===== src/rtl/csr_buf_pkg.sv =====
// Shared types and sizing for the CSR sparse-matrix ping-pong buffer.
// A matrix is TOTAL_WORDS 32-bit words: index, indices, then nonzero data.
package csr_buf_pkg;

  localparam int DATA_W      = 32;  // fixed; other widths are not supported
  localparam int IDX_WORDS   = 1;
  localparam int IND_WORDS   = 2;
  localparam int VAL_WORDS   = 16;
  localparam int TOTAL_WORDS = IDX_WORDS + IND_WORDS + VAL_WORDS;
  localparam int MAT_W       = TOTAL_WORDS * DATA_W;
  localparam int PTR_W       = $clog2(TOTAL_WORDS);
  localparam int NUM_BANKS   = 2;

  typedef enum logic [1:0] {
    EMPTY   = 2'd0,
    FILLING = 2'd1,
    FULL    = 2'd2
  } bank_state_e;

  // Packed LSB-first in word-slot order, so a flat bank image maps directly:
  // slot 0 -> index, slots 1..2 -> indices, slots 3.. -> data.
  typedef struct packed {
    logic [VAL_WORDS*DATA_W-1:0] data;
    logic [IND_WORDS*DATA_W-1:0] indices;
    logic [IDX_WORDS*DATA_W-1:0] index;
  } csr_mat_t;

endpackage


===== src/rtl/csr_bank.sv =====
// One matrix bank: WORDS x DATA_W register file.
// Ports: clk, rstn (async low), we/addr/wdata write port,
//        rd_flat = all words concatenated, slot 0 in the LSBs.
module csr_bank #(
  parameter int WORDS  = 19,
  parameter int DATA_W = 32,
  parameter int AW     = 5
) (
  input  logic                    clk,
  input  logic                    rstn,
  input  logic                    we,
  input  logic [AW-1:0]           addr,
  input  logic [DATA_W-1:0]       wdata,
  output logic [WORDS*DATA_W-1:0] rd_flat
);

  logic [WORDS-1:0][DATA_W-1:0] mem;

  always_ff @(posedge clk or negedge rstn) begin
    if (!rstn)                            mem       <= '0;
    else if (we && (addr < AW'(WORDS)))   mem[addr] <= wdata;
  end

  assign rd_flat = mem;

endmodule


===== src/rtl/csr_sparse_buf.sv =====
// Ping-pong buffer between sparse-matrix DMA and the vector unit.
// Write side: 32-bit word stream (wr_valid_i/wr_data_i/wr_last_i), wr_ready_o
//   high while the current write bank is not FULL.
// Read side: rd_valid_o with the whole matrix in parallel (rd_index_o,
//   rd_indices_o, rd_data_o, zero when not valid); rd_pop_i releases it.
// refill_req_o: one-cycle pulse after each accepted pop.
// full_cnt_o: number of FULL banks. err_o: sticky protocol error, err_clr_i clears.
module csr_sparse_buf
  import csr_buf_pkg::*;
(
  input  logic         clk,
  input  logic         rstn,
  input  logic         wr_valid_i,
  input  logic [31:0]  wr_data_i,
  input  logic         wr_last_i,
  output logic         wr_ready_o,
  output logic         rd_valid_o,
  output logic [31:0]  rd_index_o,
  output logic [63:0]  rd_indices_o,
  output logic [511:0] rd_data_o,
  input  logic         rd_pop_i,
  output logic         refill_req_o,
  output logic [1:0]   full_cnt_o,
  output logic         err_o,
  input  logic         err_clr_i
);

  bank_state_e            st_q [NUM_BANKS];
  bank_state_e            st_d [NUM_BANKS];
  logic                   wr_bank_q, rd_bank_q;
  logic [PTR_W-1:0]       wr_ptr_q;
  logic                   drop_q;     // overran the last slot, discarding until wr_last_i
  logic                   rdy_en_q;   // holds wr_ready_o low while in reset
  logic                   refill_q, err_q;

  logic                   acc, at_end, we, commit, pop_ok, err_ev;
  logic [NUM_BANKS-1:0][MAT_W-1:0] bank_flat;
  csr_mat_t               rd_mat;

  assign wr_ready_o = rdy_en_q && (st_q[wr_bank_q] != FULL);
  assign rd_valid_o = (st_q[rd_bank_q] == FULL);

  assign acc    = wr_valid_i && wr_ready_o;
  assign at_end = (wr_ptr_q == PTR_W'(TOTAL_WORDS - 1));
  assign we     = acc && !drop_q;
  assign commit = acc && wr_last_i;
  assign pop_ok = rd_pop_i && rd_valid_o;

  // Short matrix, overrun, write into a full bank, or pop with nothing valid.
  assign err_ev = (wr_valid_i && !wr_ready_o)
               || (commit && (drop_q || !at_end))
               || (rd_pop_i && !rd_valid_o);

  // Bank FSMs. Commit and pop always hit different banks: a FULL write bank
  // cannot accept, and the read bank is FULL whenever pop is honoured.
  always_comb begin
    for (int b = 0; b < NUM_BANKS; b++) st_d[b] = st_q[b];
    if (acc && st_q[wr_bank_q] == EMPTY) st_d[wr_bank_q] = FILLING;
    if (commit)                          st_d[wr_bank_q] = FULL;
    if (pop_ok)                          st_d[rd_bank_q] = EMPTY;
  end

  always_ff @(posedge clk or negedge rstn) begin
    if (!rstn) begin
      for (int b = 0; b < NUM_BANKS; b++) st_q[b] <= EMPTY;
      wr_bank_q <= 1'b0;
      rd_bank_q <= 1'b0;
      wr_ptr_q  <= '0;
      drop_q    <= 1'b0;
      rdy_en_q  <= 1'b0;
      refill_q  <= 1'b0;
      err_q     <= 1'b0;
    end else begin
      for (int b = 0; b < NUM_BANKS; b++) st_q[b] <= st_d[b];
      rdy_en_q <= 1'b1;
      refill_q <= pop_ok;
      err_q    <= err_ev || (err_q && !err_clr_i);
      if (commit) begin
        wr_bank_q <= ~wr_bank_q;
        wr_ptr_q  <= '0;
        drop_q    <= 1'b0;
      end else if (we) begin
        if (at_end) drop_q   <= 1'b1;
        else        wr_ptr_q <= wr_ptr_q + 1'b1;
      end
      if (pop_ok) rd_bank_q <= ~rd_bank_q;
    end
  end

  for (genvar b = 0; b < NUM_BANKS; b++) begin : g_bank
    csr_bank #(.WORDS(TOTAL_WORDS), .DATA_W(DATA_W), .AW(PTR_W)) u_bank (
      .clk     (clk),
      .rstn    (rstn),
      .we      (we && (wr_bank_q == 1'(b))),
      .addr    (wr_ptr_q),
      .wdata   (wr_data_i),
      .rd_flat (bank_flat[b])
    );
  end

  assign rd_mat       = rd_valid_o ? bank_flat[rd_bank_q] : '0;
  assign rd_index_o   = rd_mat.index;
  assign rd_indices_o = rd_mat.indices;
  assign rd_data_o    = rd_mat.data;

  assign refill_req_o = refill_q;
  assign err_o        = err_q;
  assign full_cnt_o   = 2'(st_q[0] == FULL) + 2'(st_q[1] == FULL);

endmodule

===== config.mk =====
export PLATFORM = ihp-sg13g2
export DESIGN_NAME = csr_sparse_buf
export DESIGN_NICKNAME = d
export VERILOG_FILES = /design/src/rtl/csr_buf_pkg.sv /design/src/rtl/csr_bank.sv /design/src/rtl/csr_sparse_buf.sv
export SDC_FILE = /design/constraint.sdc
export NUM_CORES = 2
export LEC_CHECK = 0
export BUFFER_PORTS_ARGS = -buffer_cell sg13g2_buf_2
export CAP_MARGIN = 30
export CORE_ASPECT_RATIO = 0.9
export CORE_MARGIN = 20
export CORE_UTILIZATION = 59
export CTS_CLUSTER_SIZE = 7
export DETAILED_ROUTE_END_ITERATION = 8
export PLACE_DENSITY = 0.79
export SKIP_LAST_GASP = 1
export SYNTH_ARGS = -nofsm -noshare
export SYNTH_HDL_FRONTEND = slang
export SYNTH_SLANG_ARGS = --single-unit

===== constraint.sdc =====
create_clock -name clk -period 2 [get_ports clk]
set_clock_uncertainty 0.2 [all_clocks]
set_input_delay 0.3 -clock clk [delete_from_list [all_inputs] [get_ports clk]]
set_output_delay 0.3 -clock clk [all_outputs]
set_load 0.05 [all_outputs]

### Word level (Yosys, flattened, before mapping)

Cells that the tools add are included.

| word-level totals | value |
|---|---|
| bits of input ports | 38 |
| logic and storage cells | 132 |
| output and inout bits | 614 |
| register bits after elaboration | 1231 |

| cells by class | value |
|---|---|
| muxes and demuxes | 26 |
| reductions and logical operators | 31 |
| bitwise gates (word level) | 12 |
| add/subtract/negate cells | 2 |
| order comparisons | 8 |
| equality and inequality tests | 6 |

Operators with widths:

| kind | number |
|---|---|
| $mux W608 | 3 |
| $bwmux W608 | 2 |
| $demux W32 S5 | 1 |
| $mux W32 | 1 |
| $logic_and A1 B1 Y1 | 17 |
| $mux W2 | 8 |
| $mux W5 | 3 |
| $mux W4 | 3 |
| $eq A2 B2 Y1 const B | 3 |
| $lt A5 B6 Y1 const B | 1 |
| $add A5 B1 Y5 const B | 1 |
| $eq A5 B5 Y1 const B | 1 |
| $ge A5 B1 Y1 const B | 1 |
| $logic_not A1 Y1 | 5 |
| $lt A5 B5 Y1 const B | 1 |
| $and A2 B2 Y2 | 2 |
| $and A4 B4 Y4 | 1 |
| $demux W2 S1 | 2 |
| $ge A2 B2 Y1 const B | 2 |
| $logic_or A1 B1 Y1 | 4 |
| $lt A2 B1 Y1 const B | 2 |
| $not A1 Y2 | 2 |
| $not A2 Y2 | 2 |
| $not A4 Y4 | 1 |
| 10 further kinds | 16 |

### Longest topological paths before layout

| depth | value |
|---|---|
| word-level depth | 13 |
| depth in mapped cells | 9 |
| mapped depth without buffers | 4 |

### Hierarchy

From an unflattened synthesis, not the netlist that was laid out.

| second synthesis, totals | value |
|---|---|
| cell total of the unflattened synthesis | 4914 |
| area total of the unflattened synthesis | 104924.7 um^2 |

Modules (own cells, without submodules):

| module | times used | sequential area each (um^2) | cells an instance | area an instance (um^2) |
|---|---|---|---|---|
| csr_bank | 2 | 29785.2 | 1386 | 42685.6 |
| csr_sparse_buf | 1 | 734.8 | 2142 | 19553.6 |

### Least setup slack after synthesis

No wires, ideal clock.

| path | value |
|---|---|
| kind | register -> output |
| start point | register st_q[2] in the netlist's numbering |
| end point | output rd_data_o[303] |
| data arrival time | 1.161 ns |
| stages on the path, launching flop included | 9 |
| path slack | 0.339 ns |
| path buffers | 5 |
| data required time | 1.500 ns |
| cells stage by stage | dfrbpq_1 nand2b_1 buf_4 mux2_1 buf_4 buf_2 buf_2 buf_2 nor2_1 |

| on the way | value |
|---|---|
| cells in the longest elaborated chain, start to end | 5 |

RTL lines:

| element | RTL line | text |
|---|---|---|
| start: declaration | csr_sparse_buf.sv:28 | `bank_state_e st_q [NUM_BANKS];` |
| $mux W2 (not written as such) (3 in series) | csr_sparse_buf.sv:41 | `assign rd_valid_o = (st_q[rd_bank_q] == FULL);` |
| $eq A2 B2 Y1 | csr_sparse_buf.sv:41 |  |
| $mux W608 | csr_sparse_buf.sv:101 | `assign rd_mat = rd_valid_o ? bank_flat[rd_bank_q] : '0;` |
| end: declaration | csr_sparse_buf.sv:20 | `output logic [511:0] rd_data_o,` |

Every way passes these cells. The select of a mux whose other input is x is not followed.

### Final worst setup path

| path | value |
|---|---|
| start point | register rd_bank_q |
| end point | output rd_data_o[302] |

| on the way | value |
|---|---|
| cells in the longest elaborated chain, start to end | 6 |
| elaborated cells on any way between the ends | 8 |
| classes of those cells | eq/ne (1); mux (6); bitwise (1) |

RTL lines:

| element | RTL line | text |
|---|---|---|
| start: declaration | csr_sparse_buf.sv:30 | `logic wr_bank_q, rd_bank_q;` |
| start signal: assignment | csr_sparse_buf.sv:86 | `if (pop_ok) rd_bank_q <= ~rd_bank_q;` |
| $not A1 Y2 (not written as such) | csr_sparse_buf.sv:41 |  |
| $mux W2 (not written as such) (3 in series) | csr_sparse_buf.sv:41 |  |
| $eq A2 B2 Y1 | csr_sparse_buf.sv:41 |  |
| $mux W608 * | csr_sparse_buf.sv:101 |  |

Every way passes the cells marked *; elsewhere a longest branch is shown, timed or not. The select of a mux whose other input is x is not followed.

==> flow_summary.yaml <==
logic_synthesis:
  post-synth-top-count-cell: "dfrbpq_1"
  ys_ff_latch: 1231
  synth_top_area_cell: "dfrbpq_1"
  syn-num-nets: 5021
  ys_seq_area_share_pct: 56.53
  synth_area_mm2: 0.1067
  synth_common_cells: "dfrbpq_1, mux2_1, nor2_1, nor2b_1, a21oi_1"
  synth.avg_cell_area_um2: 21.41
  synthDistinctLibCells: 35
  ys_top_cells_by_area: "dfrbpq_1, mux2_1, nor2b_1, a21oi_1, nor2_1"
  syn_inst: 4983
  yosys_warnings: 1
  synth_ff_type: "dfrbpq_1"
  synth_top_area_share_pct: 56.53
setup_path:
  critPathArrivalTime_ns: 1.70
  required_ns: 1.50
  worstSetupPathType: "register to output port"
  worstPathMaxFanout: 8
  cp-start-kind: "register"
  cp.buffers_inverters: 6
  end_kind: "output port"
  worstPathCellList: "buf_8, buf_8, buf_8, buf_2, buf_1, nor2b_1, a21oi_1, nor2_1, buf_4"
  r2r_end: "g_bank[0].u_bank.rd_flat[62]"
  cpMostUsedCell: "buf_8"
  cpPeakStageDelay_ns: 0.20
  critPathTopFamily: "buffers and inverters"
  r2r_start: "st_q[0]"
  reg2reg_slack_ns: -0.11
  ff2ff_path_depth: 13
  slowest_stage: "dfrbpq_2"
run_status:
  violations: "fanout limit, setup timing"
  status: "finished, violations left"
clock_network:
  cts_tree: "done"
  root_buffer: "buf_16"
  clkTransAtPathRegs_ns: 0.02
  insertion_delay_ns: 0.42
  cts_sinks: 1231
  numCtsBuffers: 225
  clockBufferDepth: 4
  h-tree-depth: 5
global_route:
  grt-ovfl-total: 0
  first_global_vias: 44930
  grt_antenna_before_repair: 2
  grt_util_all_layers_pct: 14.96
  grt_max_degree: 17
  grt_pass1_wl_um: 374900
timing:
  tightest_slew_ns: 0.3683
  drv_fanout: 1
  worst_slack_ns: -0.2026
  relSlewSlack_pct: 85.31
  worst_hold_slack_ns: 0.09727
  setup_viol: 522
  min_period_ns: 2.203
  finalMaxSlewViolations: 0
  max_freq_mhz: 454.0
  finalCritPeriodShare_pct: 110.1
  finalHoldViolCount: 0
  rsz0062_at_grt: "true"
route:
  wl_metal2_um: 159900
  vias_per_cell: 7.419
  firstDrtPassIters: 5
  num_vias: 48180
  wl_metal4_um: 31520
  drt-initial-drc-count: 4651
  drc: 0
  totalWireLength_um: 308900
  maxUsedRoutingLayer: "Metal5"
  dr_wl_metal3_um: 116900
  antenna_left: 0
  wl_per_cell_um: 47.56
final_layout:
  nets: 6517
  area_delta_synth_final_pct: 33.68
  final_layout_size_suffix_gt1_share_pct: 33.82
  insertedDiodeCount: 0
die:
  die-area_mm2: 0.2165
  core_mm2: 0.1794
  die_w_um: 488.2
  taps: 0
  rows: 106
  start_util_pct: 59.45
  ios: 652
  chipHeight_um: 443.4
flow_run:
  maxCapViolations: 0
power_and_ir_drop:
  clkPwrFrac_pct: 29.0
  p_leak_nw: 4091
  total_power_mw: 90.32
  p_sw_mw: 21.67
  powerDensity_mw_per_mm2: 633.4
  power.share.sequential_pct: 47.3
  combPwrFrac_pct: 23.7
  ir_drop_uv: 20110
  p_int_mw: 68.65
  switching_share_pct: 23.99
placed_design:
  hpwl_um: 178600
  gp_congestion: 0.5635
  io_buffers: 651
  dp_slack_ns: -0.08802
min_path:
  min_from: "st_q[2]"
  hold_path.class: "register to register"
  whs_path_depth: 2
  hold_path_end: "st_q[2]"
## flip-flops by register name, summed over array words and instances, names as in the netlist
register               flops
rd_bank_q                  1
g_bank.u_bank.rd_flat   1216
refill_req_o               1
wr_ptr_q                   5
wr_bank_q                  1
drop_q                     1
err_o                      1
rdy_en_q                   1
st_q                       4
## kinds of logic after synthesis
group | count (synthesis) | synth area share, %
muxes | 1218 | 20.77
buffers and inverters | 569 | 6.783
other | 1 | 0.006803
DFF | 1231 | 56.53
xor gates and xnor gates | 2 | 0.02721
AOI/OAI and AO/OA | 629 | 5.364
and+or+nand+nor | 1333 | 10.52
## metrics by stage
stage	std cells	instance area, um2	utilization, %	setup TNS (ns)
2_1_floorplan	4983	106700	-	0
3_3_place_gp	6140	115000	64.11	-0.08770
3_5_place_dp	6162	115200	64.20	-1.026
4_1_cts	6462	133400	74.33	-86.65
5_1_grt	6494	142600	79.47	-146.17
6_report	6494	142600	79.47	-22.89
## worst max path at each step
stage               start                            end  slack, ns  cells after the start
4_1_cts           st_q[0]                  rd_data_o[62]      -0.21                      8
3_3_place_gp   wr_valid_i  g_bank[1].u_bank.rd_flat[144]      -0.01                      7
6_report        rd_bank_q                 rd_data_o[302]      -0.20                      9
5_1_grt           st_q[0]                 rd_data_o[447]      -0.35                     10
3_5_place_dp    rd_bank_q                 rd_data_o[134]      -0.09                     11
2_1_floorplan     st_q[2]                 rd_data_o[303]       0.34                      8
## power groups by stage
stage / sequential [mW] / combinational, mW / clock [mW]
final: 42.8 / 21.4 / 26.2
after global routing: 43.0 / 22.3 / 26.8
after CTS: 42.3 / 16.5 / 25.4
after detailed placement: 42.4 / 13.5 / 0
after global placement: 42.3 / 13.0 / 0
after floorplan: 41.8 / 9.42 / 0
## area by class of cell
type                    instances  area [um2]
fillers                      5140       36840
repair buffers               1827       29340
flip-flops and latches       1231       60310
tie cells                       1       7.258
inverters                      11       65.32
clock buffers                 241       10930
multi-input cells            3182       41930
clock inverters                 1       5.443
## metal layers
layer   track usage [%]  vias up
Metal5          0.04381        -
Metal4            1.636       48
Metal3            22.27     3097
Metal2            37.46    24220
Metal1                -    20810
## placed cells by master, fill, tap and decap left out, drive strengths merged
cell type	netlist	routed
a21o	3	3
a21oi	613	613
a22oi	3	3
and2	9	9
and3	1	1
buf	558	2031
dfrbpq	1231	1231
dlygate4sd3	0	37
inv	11	12
mux2	1218	1218
nand2	11	11
nand2b	6	6
nand3	16	16
nand3b	2	2
nand4	9	9
nor2	618	618
nor2b	619	619
nor3	35	35
nor4	4	4
o21ai	10	10
or2	2	2
or4	1	1
tiehi	1	1
xnor2	1	1
xor2	1	1
## repair_timing
item	4_1_cts	5_1_grt
gates resized for setup	974	1412
setup buffers	25	38
hold buffers	37	0
endpoints found under the hold margin	154	0
setup endpoints to repair	625	1447
pin swaps	89	189
## tightest hold or removal path, cell delays in order (launching register included)
cell      delay [ns]
dfrbpq_2        0.18
a21oi_1         0.05
a21oi_1         0.03
Note: power is estimated with default switching activity, not from simulation.
